<file path="config.mk">
export PLATFORM = asap7
export DESIGN_NAME = fifo_rr_arbiter
export DESIGN_NICKNAME = d
export VERILOG_FILES = /design/src/rtl/fifo_arb_pkg.sv /design/src/rtl/fifo_rr_pick.sv /design/src/rtl/fifo_rr_arbiter.sv
export SDC_FILE = /design/constraint.sdc
export NUM_CORES = 1
export LEC_CHECK = 0
export BUFFER_PORTS_ARGS = -buffer_cell BUFx2_ASAP7_75t_R
export CAP_MARGIN = 5
export CORE_ASPECT_RATIO = 0.9
export CORE_MARGIN = 2.5
export CORE_UTILIZATION = 30
export CORNER = BC
export CTS_BUF_LIST = BUFx16f_ASAP7_75t_R
export DETAILED_ROUTE_END_ITERATION = 7
export GPL_TIMING_DRIVEN = 1
export HOLD_SLACK_MARGIN = 3.0
export PLACE_DENSITY_LB_ADDON = 0.05
export SYNTH_ARGS = -nofsm -noshare
export SYNTH_HDL_FRONTEND = slang
export SYNTH_SLANG_ARGS = --single-unit
</file>
<file path="constraint.sdc">
# times in ps, capacitances in fF
create_clock -name clk -period 190 [get_ports clk]
set_input_delay 38 -clock clk [delete_from_list [all_inputs] [get_ports clk]]
set_output_delay 38 -clock clk [all_outputs]
set_load 10 [all_outputs]
</file>
<file path="src/rtl/fifo_arb_pkg.sv">
// rtl/fifo_arb_pkg.sv - shared state encoding and defaults for the FIFO round-robin arbiter
package fifo_arb_pkg;

  localparam int STATE_W       = 3;
  localparam int NUM_FIFOS_DEF = 4;

  typedef enum logic [STATE_W-1:0] {
    ST_RESET  = 3'd0,
    ST_INIT   = 3'd1,
    ST_IDLE   = 3'd2,
    ST_ACTIVE = 3'd3,
    ST_ERROR  = 3'd4
  } state_t;

endpackage

</file>
<file path="src/rtl/fifo_rr_pick.sv">
// rtl/fifo_rr_pick.sv - combinational source picker; round-robin after last, or fixed
// lowest-index priority when ARB_STRICT_PRIO_EN is defined
module fifo_rr_pick #(
  parameter int N  = 4,
  parameter int IW = $clog2(N)
) (
  input  logic [N-1:0]  req,
  input  logic [IW-1:0] last,
  output logic [N-1:0]  pick_oh,
  output logic [IW-1:0] pick_idx,
  output logic          pick_valid
);

  logic [IW-1:0] cand;

  always_comb begin
    pick_oh    = '0;
    pick_idx   = '0;
    pick_valid = 1'b0;
    cand       = last;
`ifdef ARB_STRICT_PRIO_EN
    for (int i = N - 1; i >= 0; i--) begin
      if (req[i]) begin
        pick_idx   = IW'(i);
        pick_valid = 1'b1;
      end
    end
`else
    // Scan from farthest to nearest so the nearest requester after last wins.
    for (int k = N; k >= 1; k--) begin
      cand = last + IW'(k);
      if (req[cand]) begin
        pick_idx   = cand;
        pick_valid = 1'b1;
      end
    end
`endif
    if (pick_valid) pick_oh[pick_idx] = 1'b1;
  end

endmodule

</file>
<file path="src/rtl/fifo_rr_arbiter.sv">
// rtl/fifo_rr_arbiter.sv - shares one downstream FIFO write port between NUM_FIFOS sources;
// arbitration mode selected by ARB_STRICT_PRIO_EN (see fifo_rr_pick)
module fifo_rr_arbiter
  import fifo_arb_pkg::*;
#(
  parameter int BITNUMBER = 8,
  parameter int NUM_FIFOS = NUM_FIFOS_DEF,
  parameter int LENGTH    = 8,
  parameter int THR_W     = $clog2(LENGTH) + 1,
  localparam int GW       = $clog2(NUM_FIFOS)
) (
  input  logic                           clk,
  input  logic                           reset,
  input  logic                           init,
  input  logic [THR_W-1:0]               umbral_af_in,
  output logic [THR_W-1:0]               umbral_af,
  input  logic [NUM_FIFOS-1:0]           fifo_empty,
  input  logic [NUM_FIFOS*BITNUMBER-1:0] fifo_data,
  output logic [NUM_FIFOS-1:0]           fifo_rd,
  input  logic                           pause,
  input  logic                           dst_full,
  output logic                           out_wr,
  output logic [BITNUMBER-1:0]           out_data,
  output logic [GW-1:0]                  grant,
  output logic [STATE_W-1:0]             state,
  output logic                           idle,
  output logic                           error
);

  state_t               st, st_nxt;
  logic                 data_vld;
  logic [NUM_FIFOS-1:0] pick_oh;
  logic [GW-1:0]        pick_idx;
  logic                 pick_valid;
  logic                 err_det;
  logic                 all_empty;
  logic                 rd_en;

  fifo_rr_pick #(.N(NUM_FIFOS), .IW(GW)) u_pick (
    .req       (~fifo_empty),
    .last      (grant),
    .pick_oh   (pick_oh),
    .pick_idx  (pick_idx),
    .pick_valid(pick_valid)
  );

  assign state     = st;
  assign err_det   = out_wr && dst_full;
  assign all_empty = &fifo_empty;
  // Read strobe is decoded from the current empty flags, so a source popped this
  // cycle shows its updated flag before it can be strobed again.
  assign rd_en     = (st == ST_ACTIVE) && !pause && !init && pick_valid && !err_det;
  assign fifo_rd   = rd_en ? pick_oh : '0;

  always_comb begin
    st_nxt = st;
    if (err_det) begin
      st_nxt = ST_ERROR;
    end else begin
      case (st)
        ST_RESET:  st_nxt = ST_INIT;
        ST_INIT:   if (!init) st_nxt = all_empty ? ST_IDLE : ST_ACTIVE;
        ST_IDLE: begin
          if (init) st_nxt = ST_INIT;
          else if (!all_empty) st_nxt = ST_ACTIVE;
        end
        ST_ACTIVE: begin
          // The write leaving this cycle completes on its own; only a word still
          // coming out of a source keeps the FSM here.
          if (!data_vld) begin
            if (init) st_nxt = ST_INIT;
            else if (all_empty) st_nxt = ST_IDLE;
          end
        end
        ST_ERROR:  if (init) st_nxt = ST_INIT;
        default:   st_nxt = ST_RESET;
      endcase
    end
  end

  always_ff @(posedge clk or negedge reset) begin
    if (!reset) begin
      st        <= ST_RESET;
      idle      <= 1'b0;
      error     <= 1'b0;
      umbral_af <= '0;
      grant     <= GW'(NUM_FIFOS - 1);
      data_vld  <= 1'b0;
      out_wr    <= 1'b0;
      out_data  <= '0;
    end else begin
      st    <= st_nxt;
      idle  <= (st_nxt == ST_IDLE);
      error <= (st_nxt == ST_ERROR);
      if (st == ST_INIT) umbral_af <= umbral_af_in;
      if (rd_en) grant <= pick_idx;
      if (err_det || st == ST_ERROR) begin
        data_vld <= 1'b0;
        out_wr   <= 1'b0;
      end else begin
        data_vld <= rd_en;
        out_wr   <= data_vld;
        if (data_vld) out_data <= fifo_data[grant*BITNUMBER +: BITNUMBER];
      end
    end
  end

endmodule

</file>
==> results_dict.tcl, run 1 <==
set metrics [dict create \
    insertion_delay_ps 28 \
    synth_top_area_share_pct 37.8 \
    violations "negative setup slack" \
    setup_slack_ps -36.1 \
    dp_hpwl_um 498 \
    first_global_vias 1724 \
    grt_setup_unrepaired "yes" \
    cts_tree "built" \
    crit_buf_inv 3 \
    wl_per_cell_um 1.83 \
    syn-instance-count 164 \
    m2_length_um 185 \
    synth-seq-cells 20 \
    path_cells "BUFx3 -> AO221x1 -> AO32x1 -> BUFx6f -> NOR3x2 -> BUFx6f" \
    crit_fanout 3 \
    ys_types 30 \
    min_period_over_period_pct 119 \
    ant_nets 0 \
    timing.reg2reg.setup_slack_ps 16 \
    cts_setup_buffers 0 \
    nets 306 \
    fmax_mhz 4420 \
    clk_pin_slew_ps 8 \
    finalHoldViolations 0 \
    grt_pass1_wl_um 895 \
    cts-htree-levels 1 \
    setup_viol 4 \
    synthTopCellsByArea "DFFASRHQNx1 (38%), OA211x2 (9.9%), INVx1 (8.3%)" \
    async_flop_share_pct 100 \
    startpoint_type "register" \
    hold_path.class "in -> async" \
    path_delay_family "buffers and inverters" \
    dpl_worst_slack_ps -17.8 \
    syn_area_um2 20.0 \
    grt_max_degree 34 \
    p_leak_nw 16.2 \
    end_kind "primary output" \
    io_pins 69 \
    synth.yosys.seq_area_share_pct 37.8 \
    drive_gt1_share_pct 46.5 \
    clk_path_buf_depth 2 \
    cts_sinks 20 \
    antenna_cells 0 \
    slowest_delay_ps 45 \
    cp_num_cells 6 \
    die-area_um2 174 \
    synthTopCellsByCount "INVx1 (38), DFFASRHQNx1 (20), NAND2x1 (19), OA211x2 (17), OAI21x1 (10)" \
    stdcell_count 314 \
    final_cell_area_um2 30.3 \
    wl_um 575 \
    critPathKind "reg -> out" \
    via_per_inst 5.50 \
    vias 1727 \
    postSynthAreaPerCell_um2 0.122 \
    crit_top_cell "BUFx6f" \
    drt_iter0_drc 37 \
    crit_arrival_ps 188 \
    clockRootBuffer "BUFx16f" \
    yosys.area.top_type "DFFASRHQNx1" \
    worst_pin_slew_ps 69.1 \
    port_buffers 68 \
    slowest_stage "DFFASRHQNx1" \
    cts_made_buffers 3 \
    cellPowerDensity_mw_per_mm2 40100 \
    p_total_mw 1.21 \
    synth.most_common_cell "INVx1" \
    ys_warn_count 1 \
    dp.cells 310 \
    period_minus_slack_ps 226 \
    ff2ff_path_depth 5 \
    finalSetupTns_ps -135 \
    dr_wl_m4_um 74 \
    syn2layout_area_growth_pct 51.0 \
    gr-usage-all-layers_pct 4.03 \
    placed_cell_area_um2 28.5 \
    slew_violations 0 \
    gp_congestion 0.515 \
    dr.pass1.iters 3 \
    vdd_drop_max_mv 8.90 \
    worstPathRequired_ps 152 \
    status "finished with violations" \
    core_area_um2 62.2 \
    route.m3.wl_um 232 \
    die_w_um 13.6 \
    rows 27 \
    drc 0 \
    start_util_pct 32.2 \
    relSlewSlack_pct 78.4 \
    clock-skew-final_ps 0.944 \
    fp.dieH_um 12.8 \
    grt_remaining_overflow 0 \
    holdBufCountCts 0 \
    maxCapViolations 0 \
    synthFlopType "DFFASRHQNx1" \
]
[what timing repair did]
item | 4_1_cts | 5_1_grt
endpoints found under the setup margin | 5 | 5
gates resized for setup | 19 | 2
pin swaps | 3 | 0
[routing by layer]
metal  vias to the layer above  global-route usage (%)  part of all wire [%]
M1                         705                       -                     -
M2                         876                    7.25                    32
M3                         100                    6.97                    40
M4                          46                    2.56                    13
M5                           0                    3.30                    14
M6                           0                       0                     0
M7                           -                       0                     0
[path summary, 6_finish.rpt]
| check | start | to |
|---|---|---|
| max | grant[1] | fifo_rd[0] |
| min | reset | out_data[6] |
| max reg2reg | state[1] | out_data[3] |
| min reg2reg | out_data[2] | out_data[2] |
| max in group asynchronous | reset | grant[0] |
| min in group clk | umbral_af_in[3] | umbral_af[3] |
[kinds of logic after synthesis]
group	after synthesis	synth area share (%)
buffers and inverters	52	14.5
DFF	20	37.8
and+or+nand+nor	46	21.7
other	1	0.218
AOI/OAI and AO/OA	45	25.7
[report_power, final]
group	switching [mW]	internal, mW	total [mW]
clock network	0.0646	0.147	0.211
registers	0.0430	0.222	0.265
logic	0.445	0.293	0.738
total	0.552	0.662	1.21
[through the flow]
step	util [%]	hold slack (ps)
after floorplan	-	12.2
after global placement	45.8	37.8
after detailed placement	45.8	38.0
after CTS	48.5	19.1
after global routing	48.7	19.1
final	48.7	17.8
[registers in the layout, summed over array words and instances (netlist names)]
name,cells
data_vld,1
error,1
grant,2
idle,1
out_data,8
out_wr,1
state,2
umbral_af,4
[layout by cell type, fill, tap and decap left out, types with 2 or more instances in the layout]
| master | instances |
|---|---|
| OA211x2 | 17 |
| AND4x1 | 2 |
| NOR2x1 | 4 |
| AND2x2 | 3 |
| AND3x1 | 2 |
| TIEHIx1 | 20 |
| BUFx6f | 5 |
| AO21x1 | 6 |
| BUFx16f | 3 |
| DFFASRHQNx1 | 20 |
| OAI21x1 | 10 |
| AO221x1 | 3 |
| BUFx3 | 13 |
| BUFx2 | 63 |
| NOR3x2 | 2 |
| NAND2x1 | 19 |
| AND3x4 | 2 |
| INVx1 | 36 |
| AOI21x1 | 2 |
| AO32x1 | 3 |
| BUFx12f | 3 |
| INVx3 | 4 |
| OR3x1 | 9 |
[layout make-up]
type / count / area (um^2)
clock inverters: 1 / 0.0729
multi-input cells: 91 / 10.0
tie cells: 20 / 0.875
well taps: 54 / 1.57
inverters: 41 / 1.95
clock buffers: 3 / 0.962
repair buffers: 84 / 7.25
flip-flops and latches: 20 / 7.58
fillers: 389 / 31.9
Note: power is estimated with default switching activity, not from simulation.
==> run 2, diff against run 1 <==
--- a/config.mk
+++ b/config.mk
@@ -15,7 +15,6 @@
 export DETAILED_ROUTE_END_ITERATION = 7
 export GPL_TIMING_DRIVEN = 1
 export HOLD_SLACK_MARGIN = 3.0
-export PLACE_DENSITY_LB_ADDON = 0.05
 export SYNTH_ARGS = -nofsm -noshare
 export SYNTH_HDL_FRONTEND = slang
 export SYNTH_SLANG_ARGS = --single-unit
==> run 2 against run 1 <==
Net effect: register-to-register slack worse by 6 ps; hold slack got worse by 0.27 ps; largest cell class unchanged; clock skew grew 0.76 ps; power shrank 1.9%; combinational power fell by 3.1%; non-clock buffer count up 4; final area increased by 0.24%; the run still ends with negative setup slack unresolved; global-route usage fell by 0.16 points; clock power about the same.
==> results_dict.tcl, run 2 (synthesis results as in run 1) <==
set metrics [dict create \
    switchingPower_mw 0.545 \
    insertion_delay_ps 29 \
    holdBufCountCts 0 \
    port_buffers 68 \
    r2r_start "grant[0]" \
    first_global_vias 1618 \
    crit_arrival_ps 187 \
    final_common_cell "BUFx2" \
    clock-skew-final_ps 1.70 \
    regMostFlops "out_data" \
    syn2layout_area_growth_pct 51.3 \
    vias 1724 \
    wl_per_cell_um 1.76 \
    via_per_inst 5.42 \
    cts-htree-levels 1 \
    ant_nets 0 \
    gr-usage-all-layers_pct 3.87 \
    top_usage_layer "M2" \
    grt_max_degree 34 \
    grt_pass1_wl_um 847 \
    grt_setup_unrepaired "yes" \
    wl_um 559 \
    drt_iter0_drc 67 \
    drive_gt1_share_pct 47.0 \
    setup_slack_ps -35.4 \
    start_util_pct 32.2 \
    r2r-end "out_data[0]" \
    drc 0 \
    grt_remaining_overflow 0 \
    die-area_um2 174 \
    m4_usage_pct 2.61 \
    relSlewSlack_pct 79.1 \
    fillers 372 \
    cellPowerDensity_mw_per_mm2 39300 \
    endpoint "fifo_rd[1]" \
    rows 27 \
    m3_usage_pct 5.95 \
    p_comb_share_pct 60.0 \
    hold_path.class "in -> async" \
    final_cell_mix "BUFx2 (64), INVx1 (37), DFFASRHQNx1 (20), TIEHIx1 (20), NAND2x1 (19)" \
    die_w_um 13.6 \
    clk_path_buf_depth 2 \
    fmax_mhz 4440 \
    period_minus_slack_ps 225 \
    finalHoldViolations 0 \
    worst_pin_slew_ps 66.9 \
    slew_violations 0 \
    worstPathRequired_ps 152 \
    critPathKind "reg -> out" \
    antenna_cells 0 \
    setup_viol 5 \
    intPower_mw 0.646 \
    crit_fanout 5 \
    violations "negative setup slack" \
    p_seq_share_pct 22.5 \
    ff2ff_path_depth 5 \
    cts_made_buffers 3 \
    startpoint "grant[1]" \
    min_period_over_period_pct 119 \
    fp.dieH_um 12.8 \
    clkPwrFrac_pct 17.5 \
    netSwitchingFraction_pct 45.8 \
    end_kind "primary output" \
    dp_hpwl_um 481 \
    startpoint_type "register" \
    largest_register_ffs 8 \
    status "finished with violations" \
    clk_pin_slew_ps 9 \
    clockRootBuffer "BUFx16f" \
    maxCapViolations 0 \
    io_pins 69 \
    hold_ws_ps 17.5 \
    timing.reg2reg.setup_slack_ps 10 \
    dr.pass1.iters 4 \
    final_util_pct 48.8 \
    core_area_um2 62.2 \
    nets 310 \
    vdd_drop_max_mv 7.10 \
    p_leak_nw 16.2 \
    cts_tree "built" \
    gp_congestion 0.541 \
    use_m2_pct 7.87 \
    cts_sinks 20 \
    reg.largest.list "out_data x8, umbral_af x4" \
]
## run 2: power groups by stage
| stage | clock, mW | sequential, mW | combinational, mW |
|---|---|---|---|
| 6_report | 0.209 | 0.268 | 0.715 |
| 3_3_place_gp | 0 | 0.271 | 0.707 |
| 2_1_floorplan | 0 | 0.263 | 0.579 |
| 3_5_place_dp | 0 | 0.271 | 0.709 |
| 4_1_cts | 0.211 | 0.269 | 0.723 |
| 5_1_grt | 0.217 | 0.272 | 0.746 |
## run 2: cell type report
type	instances	area, um^2	share of cell area [%]
multi-input combinational	91	10.0	33.0
clock buffer	3	0.962	3.17
clock inverter	1	0.0583	0.192
inverter	41	1.92	6.34
tie	20	0.875	2.88
sequential	20	7.58	25.0
tap	54	1.57	5.19
timing repair buffer	88	7.36	24.3
## run 2: repair_timing
item	in CTS	in global routing
setup buffers	1	0
cloned	0	0
endpoints found under the setup margin	5	5
resized for setup	15	0
## run 2: how the worst min path moves through the flow
stage | endpoint | cells after the start
global route | umbral_af[2] | 1
CTS | umbral_af[2] | 1
finish | umbral_af[2] | 1
detailed placement | out_data[7] | 1
floorplan | grant[0] | 0
global placement | out_data[1] | 1
## run 2: metal layers
| metal | share of wire (%) | routed length [um] |
|---|---|---|
| M7 | 0 | 0 |
| M4 | 16 | 89 |
| M5 | 10 | 58 |
| M6 | 0 | 0 |
| M2 | 37 | 205 |
| M3 | 37 | 205 |
## run 2: worst max-delay path: stages (launching register included)
cell and delay, ps:
DFFASRHQNx1 47, INVx1 11, AO221x1 22, AO32x1 24, BUFx6f 17, AND3x4 21, BUFx12f 14
## run 2: stage by stage
stage | instance area, um^2 | instances | setup TNS, ps | power (mW) | setup slack, ps
3_5_place_dp | 28.7 | 313 | -70.9 | 0.980 | -18.3
4_1_cts | 30.3 | 318 | -143 | 1.20 | -35.0
6_report | 30.3 | 318 | -140 | 1.19 | -35.4
3_3_place_gp | 28.7 | 313 | -65.3 | 0.977 | -16.7
5_1_grt | 30.3 | 318 | -171 | 1.24 | -41.8
2_1_floorplan | 21.4 | 183 | -1.30 | 0.842 | -1.28
==> run 3, diff against run 2 <==
--- a/config.mk
+++ b/config.mk
@@ -5,16 +5,18 @@
 export SDC_FILE = /design/constraint.sdc
 export NUM_CORES = 1
 export LEC_CHECK = 0
-export BUFFER_PORTS_ARGS = -buffer_cell BUFx2_ASAP7_75t_R
+export BUFFER_PORTS_ARGS = -buffer_cell BUFx4_ASAP7_75t_R
 export CAP_MARGIN = 5
 export CORE_ASPECT_RATIO = 0.9
 export CORE_MARGIN = 2.5
-export CORE_UTILIZATION = 30
+export CORE_UTILIZATION = 48
 export CORNER = BC
 export CTS_BUF_LIST = BUFx16f_ASAP7_75t_R
 export DETAILED_ROUTE_END_ITERATION = 7
 export GPL_TIMING_DRIVEN = 1
 export HOLD_SLACK_MARGIN = 3.0
+export PLACE_DENSITY = 0.8
+export SKIP_LAST_GASP = 1
 export SYNTH_ARGS = -nofsm -noshare
 export SYNTH_HDL_FRONTEND = slang
 export SYNTH_SLANG_ARGS = --single-unit
==> run 3 against run 2 <==
Net effect: the flow still finishes with violations (negative setup slack); highest routed layer unchanged; power is 5.5% higher; sequential cell count stayed put; die area is 24% lower; routed wire length is 6.8% higher; via count is 4.3% higher; first-iteration DRC count is 57% lower; fmax is 1.8% lower; clock-buffer cell count stayed put; sequential power hardly changed; sequential share of layout area is 0.96 points lower.
==> results_dict.tcl, run 3 (synthesis results as in run 1) <==
set metrics [dict create \
    status "finished with violations" \
    violations "negative setup slack" \
    die-area_um2 131 \
    fp.dieH_um 11.1 \
    fillers 178 \
    switchingPower_mw 0.553 \
    cts_made_buffers 3 \
    hold_path.class "in -> async" \
    dp_hpwl_um 527 \
    cts_setup_buffers 0 \
    cts-htree-levels 1 \
    setup_viol 4 \
    insertion_delay_ps 28 \
    clk_path_buf_depth 2 \
    worst_pin_slew_ps 53.7 \
    regMostFlops "out_data" \
    period_minus_slack_ps 230 \
    startpoint_type "register" \
    relSlewSlack_pct 83.2 \
    drt_iter0_drc 29 \
    crit_top_cell "BUFx3" \
    path_delay_family "buffers and inverters" \
    core_area_um2 38.3 \
    p_total_mw 1.26 \
    rows 21 \
    cts_sinks 20 \
    p_seq_share_pct 21.5 \
    maxCapViolations 0 \
    clock-skew-final_ps 1.17 \
    ant_nets 0 \
    cp_num_cells 6 \
    slew_violations 0 \
    grt_max_degree 34 \
    start_util_pct 52.4 \
    crit_buf_inv 3 \
    final_common_cell "BUFx4" \
    vdd_drop_max_mv 11.7 \
    via_per_inst 5.93 \
    io_pins 69 \
    dp.cells 300 \
    end_kind "primary output" \
    ff2ff_path_depth 5 \
    wl_um 597 \
    reg.largest.list "out_data x8, umbral_af x4" \
    min_period_over_period_pct 121 \
    setup_slack_ps -39.5 \
    slowest_delay_ps 46 \
    slowest_stage "DFFASRHQNx1" \
    netSwitchingFraction_pct 44.0 \
    largest_register_ffs 8 \
    syn2layout_area_growth_pct 57.4 \
    drive_gt1_share_pct 46.7 \
    grt_pass1_wl_um 921 \
    crit_fanout 4 \
    grt_remaining_overflow 0 \
    p_comb_share_pct 62.4 \
    drc 0 \
    critPathKind "reg -> out" \
    gp_congestion 0.517 \
    stdcell_count 303 \
    intPower_mw 0.705 \
    dpl_worst_slack_ps -23.2 \
    fmax_mhz 4360 \
    final_cell_mix "BUFx4 (63), INVx1 (36), DFFASRHQNx1 (20), TIEHIx1 (20), NAND2x1 (19)" \
    grt_setup_unrepaired "yes" \
    p_leak_nw 17.9 \
    die_w_um 11.8 \
    crit_arrival_ps 192 \
    dr.pass1.iters 4 \
    cts_tree "built" \
    hold_ws_ps 15.7 \
    wl_per_cell_um 1.97 \
    port_buffers 68 \
    vias 1798 \
    worstPathRequired_ps 152 \
    finalHoldViolations 0 \
    antenna_cells 0 \
    path_cells "BUFx3 -> AO221x1 -> AO32x1 -> BUFx3 -> NOR3x2 -> BUFx6f" \
    first_global_vias 1810 \
    nets 308 \
    clk_pin_slew_ps 7 \
    cellPowerDensity_mw_per_mm2 39900 \
    gr-usage-all-layers_pct 5.53 \
    clkPwrFrac_pct 16.0 \
    clockRootBuffer "BUFx16f" \
]
-- run 3: cell count changes in the layout (fill, tap and decap cells not counted), sizes merged --
cell / delta
BUF: -2
INV: -1
-- run 3: power by group through the flow --
| stage | Combinational, mW | Clock (mW) | Sequential [mW] |
|---|---|---|---|
| finish | 0.785 | 0.202 | 0.271 |
| global route | 0.813 | 0.206 | 0.274 |
| CTS | 0.783 | 0.202 | 0.271 |
| detailed placement | 0.766 | 0 | 0.272 |
| global placement | 0.754 | 0 | 0.269 |
| floorplan | 0.579 | 0 | 0.263 |
-- run 3: timing repair --
| item | 4_1_cts | 5_1_grt |
|---|---|---|
| hold buffers | 0 | 0 |
| gates resized for setup | 15 | 1 |
| cloned | 0 | 0 |
| hold endpoints to repair | 0 | 0 |
| pin swaps | 3 | 0 |
| endpoints found under the setup margin | 5 | 5 |
-- run 3: worst paths after layout --
kind,start,endpoint,slack (ps)
max,grant[1],fifo_rd[0],-40
min reg2reg,out_data[6],out_data[6],39
min,reset,state[0],16
min in group clk,umbral_af_in[2],umbral_af[2],30
max in group asynchronous,reset,grant[1],147
max reg2reg,state[1],out_data[1],13
-- run 3: worst register-to-register path: cells and delay by family (launching register included) --
kind / cells / stage delay (ps)
and+or+nand+nor: 2 / 50
buffers and inverters: 1 / 23
AOI/OAI and AO/OA: 2 / 46
DFF: 1 / 44
-- run 3: final cells by class --
type	count	area, um^2	area share [%]
Timing Repair Buffer	86	8.97	28.4
Tap cell	42	1.22	3.88
Clock buffer	3	0.962	3.05
Sequential cell	20	7.58	24.0
Multi-Input combinational cell	91	10.0	31.7
Inverter	41	1.94	6.15
Tie cell	20	0.875	2.77
-- run 3: per-layer routing --
metal,GRT usage [%],wire length [um],up-vias
M7,0,0,-
M6,0,0,0
M5,4.17,64,0
M4,4.52,107,34
M3,9.41,244,149
M2,9.66,180,907
M1,-,-,708
-- run 3: stage by stage --
step / TNS (ps) / utilization, % / cell area [um^2]
after floorplan: -1.30 / - / 21.4
after global placement: -64.7 / 78.9 / 30.2
after detailed placement: -75.8 / 78.9 / 30.2
after CTS: -144 / 82.3 / 31.5
after global routing: -161 / 82.4 / 31.6
final: -145 / 82.4 / 31.6
